`config.mk`:
```
export PLATFORM = ihp-sg13g2
export DESIGN_NAME = gw_flux_stream_encoder
export DESIGN_NICKNAME = d
export VERILOG_FILES = /design/src/rtl/gw_flux_stream_encoder.sv
export SDC_FILE = /design/constraint.sdc
export NUM_CORES = 1
export LEC_CHECK = 0
export BUFFER_PORTS_ARGS = -buffer_cell sg13g2_buf_4
export CORE_ASPECT_RATIO = 0.7
export CORE_UTILIZATION = 68
export CTS_BUF_LIST = sg13g2_buf_4
export DETAILED_ROUTE_END_ITERATION = 12
export HOLD_SLACK_MARGIN = 0.03
export PLACE_DENSITY = 0.87
export SLEW_MARGIN = 20
export SYNTH_ARGS = -nofsm -noshare
export SYNTH_HDL_FRONTEND = slang
export SYNTH_SLANG_ARGS = --single-unit
```
`constraint.sdc`:
```
create_clock -name clk -period 6.3 [get_ports clk]
set_input_delay 0.63 -clock clk [delete_from_list [all_inputs] [get_ports clk]]
set_output_delay 0.63 -clock clk [all_outputs]
set_load 0.01 [all_outputs]
```
`src/rtl/gw_flux_stream_encoder.sv`:
```
// Greaseweazle flux-stream encoder: absolute flux/index timestamps in, variable-length byte stream out.
// Optional statistics counters are enabled by defining GW_FLUX_STATS_EN.
module gw_flux_stream_encoder #(
  parameter int unsigned TS_W       = 28,
  parameter int unsigned FIFO_DEPTH = 32,
  parameter int unsigned FIFO_AW    = 5
) (
  input  logic              clk,
  input  logic              rst,
  input  logic              start,
  input  logic              stop,
  input  logic [31:0]       in_data,
  input  logic              in_valid,
  output logic              in_ready,
  output logic [7:0]        out_data,
  output logic              out_valid,
  input  logic              out_ready,
  output logic              busy,
  output logic              done,
  output logic [FIFO_AW:0]  fifo_level
`ifdef GW_FLUX_STATS_EN
  ,
  output logic [31:0]       stat_flux,
  output logic [15:0]       stat_index,
  output logic [15:0]       stat_space,
  output logic [15:0]       stat_zero
`endif
);

  typedef enum logic [2:0] {S_IDLE, S_BASE, S_RUN, S_EMIT, S_TERM, S_DONE} state_e;

  localparam int unsigned          SpaceMax = FIFO_DEPTH - 7;
  localparam logic [FIFO_AW-1:0]   PtrOne   = 1;
  localparam logic [FIFO_AW:0]     LvlOne   = 1;

  state_e            state_q, state_d;
  logic [TS_W-1:0]   base_q, base_d;
  logic [6:0][7:0]   stage_q, stage_d;
  logic [2:0]        cnt_q, cnt_d, idx_q, idx_d;
  logic              stop_q, stop_d;
  logic              done_q;

  // Byte FIFO (first-word-fall-through)
  logic [7:0]         mem [FIFO_DEPTH];
  logic [FIFO_AW-1:0] wr_ptr_q, rd_ptr_q;
  logic [FIFO_AW:0]   level_q;
  logic               push, pop, full, can_push, space_ok;
  logic [7:0]         push_data;

  assign out_valid  = (level_q != '0);
  assign out_data   = out_valid ? mem[rd_ptr_q] : 8'h00;
  assign pop        = out_valid && out_ready;
  assign full       = (32'(level_q) == FIFO_DEPTH);
  assign can_push   = !full || pop;
  assign space_ok   = (32'(level_q) <= SpaceMax);
  assign fifo_level = level_q;

  always_ff @(posedge clk) begin
    if (push) mem[wr_ptr_q] <= push_data;
  end

  always_ff @(posedge clk or posedge rst) begin
    if (rst) begin
      wr_ptr_q <= '0;
      rd_ptr_q <= '0;
      level_q  <= '0;
    end else begin
      if (push) wr_ptr_q <= wr_ptr_q + PtrOne;
      if (pop)  rd_ptr_q <= rd_ptr_q + PtrOne;
      case ({push, pop})
        2'b10:   level_q <= level_q + LvlOne;
        2'b01:   level_q <= level_q - LvlOne;
        default: level_q <= level_q;
      endcase
    end
  end

  // Word decode and staging-byte generation
  logic [TS_W-1:0] ts, delta;
  logic [27:0]     d28, n_space;
  logic            is_index;
  logic [10:0]     e, off;
  logic [2:0]      q;
  logic [6:0][7:0] enc_stage;
  logic [2:0]      enc_cnt;
  logic            unused_bits;

  assign ts          = in_data[TS_W-1:0];
  assign is_index    = in_data[31];
  assign delta       = ts - base_q;
  assign d28         = 28'(delta);
  assign n_space     = d28 - 28'd249;
  assign unused_bits = ^in_data[30:TS_W];

  function automatic logic [3:0][7:0] n28(input logic [27:0] n);
    logic [3:0][7:0] b;
    b[0] = {n[6:0],   1'b1};
    b[1] = {n[13:7],  1'b1};
    b[2] = {n[20:14], 1'b1};
    b[3] = {n[27:21], 1'b1};
    return b;
  endfunction

  // Quotient/remainder of (d-250)/255 for d < 1525 via a compare ladder
  always_comb begin
    e = d28[10:0] - 11'd250;
    if (e >= 11'd1020)     begin q = 3'd4; off = 11'd1020; end
    else if (e >= 11'd765) begin q = 3'd3; off = 11'd765;  end
    else if (e >= 11'd510) begin q = 3'd2; off = 11'd510;  end
    else if (e >= 11'd255) begin q = 3'd1; off = 11'd255;  end
    else                   begin q = 3'd0; off = 11'd0;    end
  end

  always_comb begin
    logic [3:0][7:0] nb;
    enc_stage = '0;
    enc_cnt   = 3'd0;
    nb        = n28(is_index ? d28 : n_space);
    if (is_index) begin
      enc_stage[0] = 8'hFF;
      enc_stage[1] = 8'h01;
      enc_stage[2] = nb[0];
      enc_stage[3] = nb[1];
      enc_stage[4] = nb[2];
      enc_stage[5] = nb[3];
      enc_cnt      = 3'd6;
    end else if (d28 == 28'd0) begin
      enc_cnt = 3'd0;
    end else if (d28 < 28'd250) begin
      enc_stage[0] = d28[7:0];
      enc_cnt      = 3'd1;
    end else if (d28 < 28'd1525) begin
      enc_stage[0] = 8'd250 + {5'd0, q};
      enc_stage[1] = 8'(e - off) + 8'd1;
      enc_cnt      = 3'd2;
    end else begin
      enc_stage[0] = 8'hFF;
      enc_stage[1] = 8'h02;
      enc_stage[2] = nb[0];
      enc_stage[3] = nb[1];
      enc_stage[4] = nb[2];
      enc_stage[5] = nb[3];
      enc_stage[6] = 8'hF9;
      enc_cnt      = 3'd7;
    end
  end

  assign busy = (state_q != S_IDLE) && (state_q != S_DONE);
  assign done = done_q;

  always_comb begin
    state_d   = state_q;
    base_d    = base_q;
    stage_d   = stage_q;
    cnt_d     = cnt_q;
    idx_d     = idx_q;
    stop_d    = stop_q | (stop && busy);
    push      = 1'b0;
    push_data = stage_q[idx_q];
    in_ready  = 1'b0;
    case (state_q)
      S_IDLE, S_DONE: begin
        if (start) begin
          state_d = S_BASE;
          stop_d  = 1'b0;
        end
      end
      S_BASE: begin
        in_ready = !stop_q;
        if (stop_q) begin
          state_d = S_TERM;
        end else if (in_valid && !is_index) begin
          base_d  = ts;
          state_d = S_RUN;
        end
      end
      S_RUN: begin
        in_ready = !stop_q && space_ok;
        if (stop_q) begin
          state_d = S_TERM;
        end else if (in_valid && in_ready) begin
          stage_d = enc_stage;
          cnt_d   = enc_cnt;
          idx_d   = 3'd0;
          if (!is_index) base_d = ts;
          state_d = (enc_cnt == 3'd0) ? S_RUN : S_EMIT;
        end
      end
      S_EMIT: begin
        if (can_push) begin
          push = 1'b1;
          if (idx_q == 3'(cnt_q - 3'd1)) state_d = stop_q ? S_TERM : S_RUN;
          else                           idx_d   = idx_q + 3'd1;
        end
      end
      S_TERM: begin
        push_data = 8'h00;
        if (can_push) begin
          push    = 1'b1;
          state_d = S_DONE;
        end
      end
      default: state_d = S_IDLE;
    endcase
  end

  always_ff @(posedge clk or posedge rst) begin
    if (rst) begin
      state_q <= S_IDLE;
      base_q  <= '0;
      stage_q <= '0;
      cnt_q   <= '0;
      idx_q   <= '0;
      stop_q  <= 1'b0;
      done_q  <= 1'b0;
    end else begin
      state_q <= state_d;
      base_q  <= base_d;
      stage_q <= stage_d;
      cnt_q   <= cnt_d;
      idx_q   <= idx_d;
      stop_q  <= stop_d;
      // 0x00 only ever appears as the terminator in this byte stream
      done_q  <= pop && (out_data == 8'h00);
    end
  end

`ifdef GW_FLUX_STATS_EN
  logic start_acc, run_acc;
  assign start_acc = ((state_q == S_IDLE) || (state_q == S_DONE)) && start;
  assign run_acc   = (state_q == S_RUN) && in_valid && in_ready;

  always_ff @(posedge clk or posedge rst) begin
    if (rst) begin
      stat_flux  <= '0;
      stat_index <= '0;
      stat_space <= '0;
      stat_zero  <= '0;
    end else if (start_acc) begin
      stat_flux  <= '0;
      stat_index <= '0;
      stat_space <= '0;
      stat_zero  <= '0;
    end else if (run_acc) begin
      if (is_index) begin
        if (stat_index != '1) stat_index <= stat_index + 16'd1;
      end else if (enc_cnt == 3'd0) begin
        if (stat_zero != '1) stat_zero <= stat_zero + 16'd1;
      end else begin
        if (stat_flux != '1) stat_flux <= stat_flux + 32'd1;
        if (enc_cnt == 3'd7 && stat_space != '1) stat_space <= stat_space + 16'd1;
      end
    end
  end
`endif

endmodule

```
==> impl_summary.log, run 1 <==
[metrics] result of the run: finished with violations
[metrics] violations in the final reports: fanout limit
[metrics] post-synthesis to final-layout area growth: 7.287%
[metrics] count of inserted tapcells: 0
[metrics] number of DRC violations after detailed routing: 0
[metrics] biggest area consumer among synthesized cells: dfrbpq_1
[metrics] final worst path period need: 4.031 ns
[metrics] Worst path top cell family by delay: simple AND/OR/NAND/NOR gates
[metrics] CTS H-tree depth: 4
[metrics] hold buffer count at cts: 0
[metrics] DP Wirelength: ~53 mm
[metrics] total of endpoints with negative setup slack in the final report: 0
[metrics] Critical Path Fanout Max: 8
[metrics] summed negative setup slack over all endpoints: 0 ns
[metrics] First DRT Iteration DRCs: about 860
[metrics] post-route total power: 8.804 mW
[metrics] maximum number of pins on one net before global-route repair: 17
[metrics] root buf cell: buf_4
[metrics] dominant combinational cell family by area after synthesis: multiplexers
[metrics] Clock power frac: 0.120
[metrics] CTS resizes: 0
[metrics] number of buffers and inverters on the critical path: 1
[metrics] Critical Setup Path Class: register to register
[metrics] fraction of synthesized cell area in xor and xnor cells: 0.03400
[metrics] Final Wtd Congestion: 0.5201
[metrics] largest clock skew in the final design: about 0.019 ns
[metrics] endpoint required time on the critical path: 6.62 ns
[metrics] Critical Path Source Type: register
[metrics] fmax: between 200 and 250 MHz
[metrics] Cell Rows: roughly 50
[metrics] share of synthesized area spent on multiplexers: 0.2258
[metrics] worst hold-check path type: register to register
[metrics] instance count of the mapped netlist: 1,920
[metrics] number of inserted filler cells in the final layout: between 2,000 and 2,500
[metrics] final worst slack: 2.269 ns
[metrics] total global routing track utilization: 0.1218
[metrics] final hold viol count: 0
[metrics] worst max-slew margin expressed relative to the limit: 0.4773
[metrics] complex-gate fraction of the synthesized area: 0.07500
[metrics] power density relative to cell area: 220.9 mW/mm^2
[metrics] Max VDD drop: 8633 uV
[metrics] cell-by-cell trace of the critical path: nor2b_2, a221oi_1, or2_1, a21o_1, o21ai_1, nand3_1, and4_1, nor4_2, and3_1, nand4_1, nor3_1, buf_1, nor3_1, a21o_1
[metrics] crit-path max cell delay: 0.70 ns
[metrics] global route total overflow: 0
[metrics] simple-gate area share of the yosys netlist: 0.1286
[metrics] insertion delay of the later-clocked pin in the worst-skew pair: 0.45 ns
[metrics] area occupied by registers: ~0.017 mm^2
[metrics] total routed wirelength: 68.14 mm
[metrics] Max-Cap Viols: 0
[metrics] arrival time of the worst setup path: 4.35 ns
[metrics] switching pwr: 2.765 mW
[metrics] initial cell density of the core: 0.6910
[metrics] antenna diode instance count: 0
[metrics] area share of the largest cell type after synthesis: 0.4695
[metrics] Critical-path top delay cell: nor3_1
[metrics] antenna violations before repair: 0
[metrics] area occupied by multi-input gates: 0.01721 mm^2
[metrics] number of buffer cells added on primary ports: 52
[metrics] Setup crit end kind: register
[metrics] switching part of the total: 0.3141
[metrics] Leakage Power: 1115 nW
[metrics] Reg clk slew, reported paths: 0.05 ns
[metrics] most frequent cells in the layout: dfrbpq_1, mux2_1, tiehi, buf_4, buf_1
[metrics] share of the clock period used by the worst path: 0.6398
[metrics] first-pass GRT wire length: between 100 and 150 mm
[metrics] count of TritonRoute iterations in the first routing pass: 5
[metrics] Place WS: slightly below 2 ns
[metrics] count of synthesis-stage warnings from yosys: 1
[metrics] cts bufs inserted: 75
[metrics] via count of the first global-routing pass: 15,160
[metrics] vias after detailed routing: 14,510
[metrics] internal portion of total power: approximately 6.0 mW
[metrics] total placed cells including tap cells: 2,108
[metrics] flip-flop and latch count after synthesis: approximately 360
[metrics] vertical extent of the die: between 200 and 250 um
[metrics] clock net sink count: 356
[metrics] main area contributors after synthesis: dfrbpq_1, mux2_1, mux4_1, buf_1, xnor2_1
[metrics] post-detailed-route wirelength per cell: a little over 30 um
[metrics] post-CTS repair timing setup buffer count: 0
[metrics] transition time at the pin with the least slew margin: 1.311 ns
[metrics] fraction of the yosys area taken by sequential cells: 0.4695
[metrics] worst hold-check slack: 0.2952 ns
[metrics] total die area: 0.07248 mm^2
[metrics] core footprint: ~0.054 mm^2
[metrics] most common library cell in the layout ignoring fill and taps: dfrbpq_1
[metrics] post-synthesis instance area: 0.03715 mm^2
[metrics] final net count: around 2,200
[metrics] distinct cell type count of the synthesized netlist: 39
[metrics] Die Span X: 314.4 um
[metrics] fraction of layout instances using a drive strength above 1: 0.07665
[metrics] Avg Inst Size Synth: 19.35 um^2
[metrics] number of buffers between clock root and the deepest sink: 3
[metrics] Final ANT Viol Nets: 0
[metrics] setup repair after global routing missed its margin: no
[metrics] part of the power in combinational logic: 0.405
[metrics] post-layout instance count excluding filler cells: 2,218
[metrics] number of slew-limit violations in the final report: 0
[metrics] via count normalized by instance count: 6.541
[metrics] number of max-fanout violations in the final report: 1
[metrics] CTS tree: built
[metrics] I/O pin count: 56
[metrics] sequential fraction of design power: 0.475
-- cells by family (layout without fill, tap and decap cells) --
group / Yosys count / count (layout)
AO/OA/AOI/OAI: 274 / 274
buffers and inverters: 301 / 344
multiplexers: 371 / 371
XOR/XNOR: 87 / 87
flip-flops: 356 / 356
AND/OR/NAND/NOR: 530 / 530
other: 1 / 256
-- state kept, by name (all words and copies together), names as in the netlist, 2 cells and up --
name and count:
base_q 28, rd_ptr_q 5, wr_ptr_q 5, mem 256, stage_q 46, state_q 3, idx_q 3, cnt_q 2
fifo_level 6
-- per-layer routing --
metal | track usage | wire, um
Metal3 | 0.2285 | 35080
Metal4 | 0.0008725 | 1620
Metal2 | 0.2590 | 31380
Metal5 | 0 | 55
-- layout make-up --
class / instances / area share
Clock buffer: 81 / 0.02950
Inverter: 51 / 0.006965
Multi-Input combinational cell: 1262 / 0.4319
Tie cell: 256 / 0.04662
Timing Repair Buffer: 183 / 0.04284
Clock inverter: 29 / 0.004598
Sequential cell: 356 / 0.4376
-- through the flow --
| stage | area [um^2] | utilization |
|---|---|---|
| 3_3_place_gp | 38500 | 0.7160 |
| 2_1_floorplan | 39000 | - |
| 3_5_place_dp | 38500 | 0.7160 |
| 4_1_cts | 39860 | 0.7413 |
| 5_1_grt | 39860 | 0.7413 |
| 6_report | 39860 | 0.7413 |
-- cell usage after synthesis, drive strengths merged --
library cell  number
nand3b             9
nand2b            53
nand3             52
or2               18
inv               51
xor2              17
nand2            117
a221oi            19
and2              21
a21o              35
or3                7
tiehi              1
nand4             20
and4               5
nor2b             45
buf              250
and3              13
xnor2             70
nor3              37
nor4              24
a21oi             89
nor2             102
dfrbpq           356
or4                7
a22oi             24
mux2             288
o21ai            107
mux4              83
-- path summary, 6_finish.rpt --
path | slack (ns) | startpoint | cells past startpoint | end
setup / recovery | 2.27 | base_q[0]$_DFFE_PP0P_ | 14 | stage_q[35]$_DFFE_PP0P_
hold / removal | 0.30 | stage_q[23]$_DFFE_PP0P_ | 2 | stage_q[23]$_DFFE_PP0P_
setup reg to reg | 2.27 | base_q[0]$_DFFE_PP0P_ | 14 | stage_q[35]$_DFFE_PP0P_
hold reg to reg | 0.30 | stage_q[23]$_DFFE_PP0P_ | 2 | stage_q[23]$_DFFE_PP0P_
max in group asynchronous | 4.31 | rst | 7 | fifo_level[1]$_DFFE_PP0P_
min in group asynchronous | 0.61 | rst | 2 | base_q[25]$_DFFE_PP0P_
-- power by group through the flow --
stage                     clock network (mW)  registers, mW  logic, mW
after floorplan                            0           4.06       2.93
after global placement                     0           4.18       3.39
after detailed placement                   0           4.22       3.50
after CTS                               1.05           4.17       3.52
after global routing                    1.15           4.22       3.85
final                                   1.05           4.18       3.57
-- worst register-to-register path: stages (launching register included) --
cell and delay [ns]:
dfrbpq_1 0.25, nor2b_2 0.20, a221oi_1 0.23, or2_1 0.20, a21o_1 0.17, o21ai_1 0.17, nand3_1 0.40, and4_1 0.19
nor4_2 0.25, and3_1 0.19, nand4_1 0.43, nor3_1 0.70, buf_1 0.30, nor3_1 0.11, a21o_1 0.12
(Power assumes the default switching activity.)
==> run 2, diff against run 1 <==
--- a/config.mk
+++ b/config.mk
@@ -7,11 +7,11 @@
 export LEC_CHECK = 0
 export BUFFER_PORTS_ARGS = -buffer_cell sg13g2_buf_4
 export CORE_ASPECT_RATIO = 0.7
-export CORE_UTILIZATION = 68
+export CORE_UTILIZATION = 57
 export CTS_BUF_LIST = sg13g2_buf_4
 export DETAILED_ROUTE_END_ITERATION = 12
 export HOLD_SLACK_MARGIN = 0.03
-export PLACE_DENSITY = 0.87
+export PLACE_DENSITY = 0.77
 export SLEW_MARGIN = 20
 export SYNTH_ARGS = -nofsm -noshare
 export SYNTH_HDL_FRONTEND = slang
==> constraint.sdc (replaced) <==
create_clock -name clk -period 3.4 [get_ports clk]
set_input_delay 0.34 -clock clk [delete_from_list [all_inputs] [get_ports clk]]
set_output_delay 0.34 -clock clk [all_outputs]
set_load 0.01 [all_outputs]
==> impl_summary.log, run 2 (synthesis gave the netlist of run 1 again) <==
[metrics] root buf cell: buf_4
[metrics] violations in the final reports: fanout limit
[metrics] share of the clock period used by the worst path: 0.9164
[metrics] insertion delay of the later-clocked pin in the worst-skew pair: 0.44 ns
[metrics] count of inserted tapcells: 0
[metrics] Critical-path top delay cell: o21ai_1
[metrics] CTS resizes: 0
[metrics] cell area reported after detailed placement: 0.03865 mm^2
[metrics] clock net sink count: around 360
[metrics] fraction of layout instances using a drive strength above 1: 0.07750
[metrics] First DRT Iteration DRCs: 834
[metrics] cts bufs inserted: 77
[metrics] cell-by-cell trace of the critical path: nor2b_2, a221oi_1, buf_1, o21ai_1, a21oi_2, nor4_1, buf_1, buf_1, mux2_1, nor4_1, nand3b_1, a22oi_1, nand2b_1, a221oi_1, xnor2_1, o21ai_1
[metrics] Top reg by flops: mem
[metrics] length of routed wiring on Metal2: 31.75 mm
[metrics] Setup crit end kind: register
[metrics] post-route total power: roughly 16 mW
[metrics] vias after detailed routing: 14,330
[metrics] total die area: 0.08455 mm^2
[metrics] total placed cells including tap cells: around 2,100
[metrics] number of max-fanout violations in the final report: 1
[metrics] most common cell type on the critical path: buf_1
[metrics] endpoint required time on the critical path: 3.70 ns
[metrics] CTS tree: built
[metrics] transition time at the pin with the least slew margin: 0.9154 ns
[metrics] I/O pin count: 56
[metrics] crit-path max cell delay: around 0.3 ns
[metrics] utilization after layout: 0.6228
[metrics] maximum number of pins on one net before global-route repair: 17
[metrics] final hold viol count: 0
[metrics] number of buffer cells added on primary ports: between 50 and 60
[metrics] Reg clk slew, reported paths: roughly 0.050 ns
[metrics] result of the run: finished with violations
[metrics] final worst path period need: slightly above 3 ns
[metrics] largest clock skew in the final design: 0.02588 ns
[metrics] via count of the first global-routing pass: 15,110
[metrics] post-detailed-route wirelength per cell: 30.06 um
[metrics] Leakage Power: 1740 nW
[metrics] Critical Path Source Type: register
[metrics] count of TritonRoute iterations in the first routing pass: 5
[metrics] power density relative to cell area: 406.9 mW/mm^2
[metrics] vertical extent of the die: 248.6 um
[metrics] final standard cell area without fillers: 0.04018 mm^2
[metrics] most frequent cells in the layout: dfrbpq_1, mux2_1, tiehi, buf_1, buf_4
[metrics] total routed wirelength: roughly 68 mm
[metrics] summed negative setup slack over all endpoints: 0 ns
[metrics] Metal3 routed WL: 34.70 mm
[metrics] Cell Rows: 56
[metrics] first-pass GRT wire length: 105.4 mm
[metrics] Critical Setup Path Class: register to register
[metrics] Max VDD drop: 36,270 uV
[metrics] max reg flops: between 200 and 300
[metrics] total global routing track utilization: 0.1046
[metrics] number of buffers and inverters on the critical path: 3
[metrics] most common library cell in the layout ignoring fill and taps: dfrbpq_1
[metrics] post-synthesis to final-layout area growth: 8.171%
[metrics] number of DRC violations after detailed routing: 0
[metrics] fmax: 320.9 MHz
[metrics] worst hold-check path type: input pin to register
[metrics] Die Span X: 340.1 um
[metrics] Worst path top cell family by delay: compound AO/OA/AOI/OAI gates
[metrics] biggest registers after layout: mem x256, stage_q x46, base_q x28
[metrics] number of buffers between clock root and the deepest sink: 3
[metrics] Critical Path Fanout Max: 7
[metrics] core footprint: around 0.065 mm^2
[metrics] worst max-slew margin expressed relative to the limit: 0.6349
[metrics] initial cell density of the core: 0.5758
[metrics] number of slew-limit violations in the final report: 0
[metrics] length of routed Metal4 wiring: 1.276 mm
[metrics] DP Wirelength: 52.29 mm
[metrics] Final Wtd Congestion: 0.5136
[metrics] CTS H-tree depth: 4
[metrics] total of endpoints with negative setup slack in the final report: 0
[metrics] Final ANT Viol Nets: 0
[metrics] via count normalized by instance count: 6.345
[metrics] antenna diode instance count: 0
[metrics] arrival time of the worst setup path: 3.41 ns
[metrics] global route total overflow: 0
[metrics] post-layout instance count excluding filler cells: 2,258
[metrics] antenna violations before repair: 0
[metrics] Max-Cap Viols: 0
[metrics] final net count: 2,259
[run 2: cell count changes in the layout (fill, tap and decap cells not counted), moves of 2 or more]
| cell | previous run | this run |
|---|---|---|
| buf_4 | 133 | 135 |
| inv_1 | 70 | 80 |
| buf_2 | 1 | 7 |
| dlygate4sd3_1 | 0 | 2 |
| buf_1 | 130 | 153 |
| inv_2 | 8 | 5 |
[run 2: per-stage QoR]
step	setup WS (ns)	hold WS, ns
floorplan	0.7403	0.2603
global placement	0.1959	0.2722
detailed placement	0.1343	0.2811
CTS	0.1924	0.05461
global route	-0.009488	0.03146
finish	0.2842	0.08847
[run 2: cell type report]
cell class	instances	area (um^2)
Clock buffer	81	1176
Sequential cell	356	17440
Multi-Input combinational cell	1262	17210
Tie cell	256	1858
Clock inverter	35	205.0
Inverter	51	277.6
Fill cell	3123	24340
Timing Repair Buffer	217	2014
[run 2: worst min-delay path: cells and delay by family]
kind | cells | cell delay (ns)
buffers and inverters | 1 | 0.06
AO/OA/AOI/OAI | 2 | 0.09
[run 2: what timing repair did]
| item | 4_1_cts | 5_1_grt |
|---|---|---|
| setup buffers | 0 | 15 |
| hold buffers | 1 | 1 |
| endpoints found under the hold margin | 1 | 1 |
| setup endpoints to repair | 0 | 35 |
[run 2: path summary, 6_finish.rpt]
path	from	to	slack [ns]	cells after the start
min in group asynchronous	rst	base_q[27]$_DFFE_PP0P_	0.36	2
max in group asynchronous	rst	fifo_level[5]$_DFFE_PP0P_	2.26	5
worst max register to register	base_q[0]$_DFFE_PP0P_	stage_q[13]$_DFFE_PP0P_	0.28	16
worst min-delay path	stop	stop_q$_DFF_PP0_	0.09	3
worst max-delay path	base_q[0]$_DFFE_PP0P_	stage_q[13]$_DFFE_PP0P_	0.28	16
worst min register to register	rd_ptr_q[2]$_DFFE_PP0P_	rd_ptr_q[2]$_DFFE_PP0P_	0.29	1
[run 2: per-layer routing]
| metal | global-route usage | part of all wire | vias to the layer above |
|---|---|---|---|
| Metal4 | 0.0003045 | 0.019 | 9 |
| Metal2 | 0.2269 | 0.47 | 6624 |
| Metal3 | 0.1929 | 0.51 | 260 |
| Metal5 | 0.0005640 | 0.0024 | - |
| Metal1 | - | - | 7434 |
[run 2: power breakdown]
| part | internal, mW | total, mW | switching, mW |
|---|---|---|---|
| Clock | 0.910 | 1.94 | 1.03 |
| Sequential | 7.20 | 7.72 | 0.521 |
| Combinational | 3.14 | 6.68 | 3.55 |
| Total | 11.3 | 16.3 | 5.10 |
==> run 3, diff against run 2 <==
--- a/config.mk
+++ b/config.mk
@@ -6,12 +6,15 @@
 export NUM_CORES = 1
 export LEC_CHECK = 0
 export BUFFER_PORTS_ARGS = -buffer_cell sg13g2_buf_4
+export CELL_PAD_IN_SITES_DETAIL_PLACEMENT = 1
+export CELL_PAD_IN_SITES_GLOBAL_PLACEMENT = 1
 export CORE_ASPECT_RATIO = 0.7
-export CORE_UTILIZATION = 57
+export CORE_UTILIZATION = 48
 export CTS_BUF_LIST = sg13g2_buf_4
 export DETAILED_ROUTE_END_ITERATION = 12
+export GPL_TIMING_DRIVEN = 0
 export HOLD_SLACK_MARGIN = 0.03
-export PLACE_DENSITY = 0.77
+export PLACE_DENSITY = 0.78
 export SLEW_MARGIN = 20
 export SYNTH_ARGS = -nofsm -noshare
 export SYNTH_HDL_FRONTEND = slang
==> impl_summary.log, run 3 (synthesis gave the netlist of run 1 again) <==
[metrics] length of routed Metal4 wiring: roughly 860 um
[metrics] First DRT Iteration DRCs: 707
[metrics] Final ANT Viol Nets: 0
[metrics] final worst slack: approximately 0.21 ns
[metrics] number of DRC violations after detailed routing: 0
[metrics] Die Span X: roughly 370 um
[metrics] Reg2Reg Capture Point: stage_q[0]$_DFFE_PP0P_
[metrics] Critical Path Source Type: register
[metrics] share of the clock period used by the worst path: 0.9391
[metrics] most common cell type on the critical path: buf_2
[metrics] Critical Path Fanout Max: 8
[metrics] fraction of layout instances using a drive strength above 1: 0.09043
[metrics] Critical-path top delay cell: dfrbpq_1
[metrics] worst hold-check path type: input pin to register
[metrics] Reg clk slew, reported paths: 0.05 ns
[metrics] global route total overflow: 0
[metrics] total die area: slightly below 0.1 mm^2
[metrics] Max VDD drop: 10,300 uV
[metrics] Setup crit end kind: register
[metrics] maximum number of pins on one net before global-route repair: 17
[metrics] clock net sink count: 356
[metrics] Max-Cap Viols: 0
[metrics] reg2reg path depth: 26
[metrics] final worst path period need: 3.193 ns
[metrics] final net count: 2,450
[metrics] worst reg2reg path startpoint: base_q[7]$_DFFE_PP0P_
[metrics] vias after detailed routing: between 15,000 and 20,000
[metrics] number of cells on the worst hold path: 3
[metrics] setup repair after global routing missed its margin: yes
[metrics] cts bufs inserted: 78
[metrics] via count of the first global-routing pass: about 17,000
[metrics] result of the run: finished with violations
[metrics] final hold viol count: 0
[metrics] Metal3 routed WL: 43.66 mm
[metrics] Top reg by flops: mem
[metrics] most common library cell in the layout ignoring fill and taps: dfrbpq_1
[metrics] post-synthesis to final-layout area growth: 12.73%
[metrics] via count normalized by instance count: 6.160
[metrics] length of routed wiring on Metal2: 37.51 mm
[metrics] root buf cell: buf_4
[metrics] summed negative setup slack over all endpoints: 0 ns
[metrics] most frequent cells in the layout: dfrbpq_1, buf_1, mux2_1, tiehi, buf_4
[metrics] antenna violations before repair: 0
[metrics] total routed wirelength: 82.32 mm
[metrics] Cell Rows: 61
[metrics] insertion delay of the later-clocked pin in the worst-skew pair: 0.46 ns
[metrics] core footprint: 0.07659 mm^2
[metrics] Final Wtd Congestion: 0.4782
[metrics] I/O pin count: 56
[metrics] arrival time of the worst setup path: 3.52 ns
[metrics] worst max-slew margin expressed relative to the limit: 0.8052
[metrics] Worst path top cell family by delay: buffers and inverters
[metrics] max reg flops: 256
[metrics] total of endpoints with negative setup slack in the final report: 0
[metrics] count of inserted tapcells: 0
[metrics] fmax: 313.2 MHz
[metrics] post-detailed-route wirelength per cell: 33.68 um
[metrics] count of TritonRoute iterations in the first routing pass: 5
[metrics] number of max-fanout violations in the final report: 1
[metrics] number of buffer cells added on primary ports: 34
[metrics] transition time at the pin with the least slew margin: 0.4885 ns
[metrics] register-to-register path setup slack: 0.21 ns
[metrics] Leakage Power: around 2200 nW
[metrics] first-pass GRT wire length: 125.0 mm
[metrics] largest clock skew in the final design: 0.02778 ns
[metrics] Place WS: -0.1831 ns
[metrics] number of slew-limit violations in the final report: 0
[metrics] antenna diode instance count: 0
[metrics] end point of the worst hold path: base_q[6]$_DFFE_PP0P_
[metrics] initial cell density of the core: 0.4850
[metrics] start point of the worst hold path: in_data[6]
[metrics] power density relative to cell area: 409.5 mW/mm^2
[metrics] crit-path max cell delay: 0.19 ns
[metrics] endpoint required time on the critical path: ~3.7 ns
[metrics] vertical extent of the die: between 200 and 300 um
[metrics] number of buffers and inverters on the critical path: 13
[metrics] CTS H-tree depth: 4
[metrics] CTS tree: built
[metrics] total global routing track utilization: 0.1085
[metrics] number of buffers between clock root and the deepest sink: 3
[metrics] biggest registers after layout: mem x256, stage_q x46, base_q x28
[metrics] DP Wirelength: 66.04 mm
[metrics] violations in the final reports: fanout limit
[metrics] Critical Setup Path Class: register to register
-- run 3: what timing repair did --
item                                    CTS  global route
setup buffers                             3             2
resized for setup                         0             9
hold buffers                              1            11
endpoints found under the setup margin    5            30
hold endpoints to repair                  1            11
pin swaps                                 1             3
-- run 3: final cells by class --
cell class	count	area, um^2
fill	4859	34710
multi-input combinational	1262	17210
inverter	51	277.6
timing repair buffer	157	1511
sequential	356	17440
buffer	250	2215
tie	256	1858
clock buffer	81	1176
clock inverter	31	185.1
-- run 3: power by group --
part	switching [mW]	total, mW	internal [mW]
clock	1.07	1.98	0.908
sequential	0.383	7.58	7.20
combinational	4.04	7.58	3.54
total	5.50	17.1	11.6
-- run 3: metal layers --
layer   up-vias  part of all wire  global-route usage
Metal1     7842                 -                   -
Metal5        -            0.0036           0.0008586
Metal2     7026              0.46              0.2222
Metal3      174              0.53              0.2094
Metal4       14             0.010           0.0008589
-- run 3: metrics by stage --
stage | instances | cell area (um^2) | power [mW] | hold slack, ns | utilization
5_1_grt | 2444 | 41880 | 18.04 | 0.03238 | 0.5468
4_1_cts | 2431 | 41660 | 17.09 | 0.04511 | 0.5440
3_5_place_dp | 2315 | 40260 | 15.13 | 0.2791 | 0.5257
3_3_place_gp | 2209 | 39490 | 14.63 | 0.2727 | 0.5156
2_1_floorplan | 2175 | 39000 | 12.95 | 0.2603 | -
6_report | 2444 | 41880 | 17.15 | 0.1006 | 0.5468
-- run 3: how the worst max path moves through the flow --
stage,depth (start not counted),to,startpoint
3_3_place_gp,2,wr_ptr_q[4]$_DFFE_PP0P_,rst
5_1_grt,22,stage_q[0]$_DFFE_PP0P_,base_q[0]$_DFFE_PP0P_
6_report,26,stage_q[0]$_DFFE_PP0P_,base_q[7]$_DFFE_PP0P_
3_5_place_dp,25,stage_q[2]$_DFFE_PP0P_,in_data[7]
4_1_cts,26,stage_q[0]$_DFFE_PP0P_,base_q[7]$_DFFE_PP0P_
2_1_floorplan,22,stage_q[10]$_DFFE_PP0P_,in_data[4]
-- run 3: tightest hold or removal path: cells and delay by family --
kind            cells  cell delay (ns)
buf+inv             2             0.11
compound gates      1             0.06
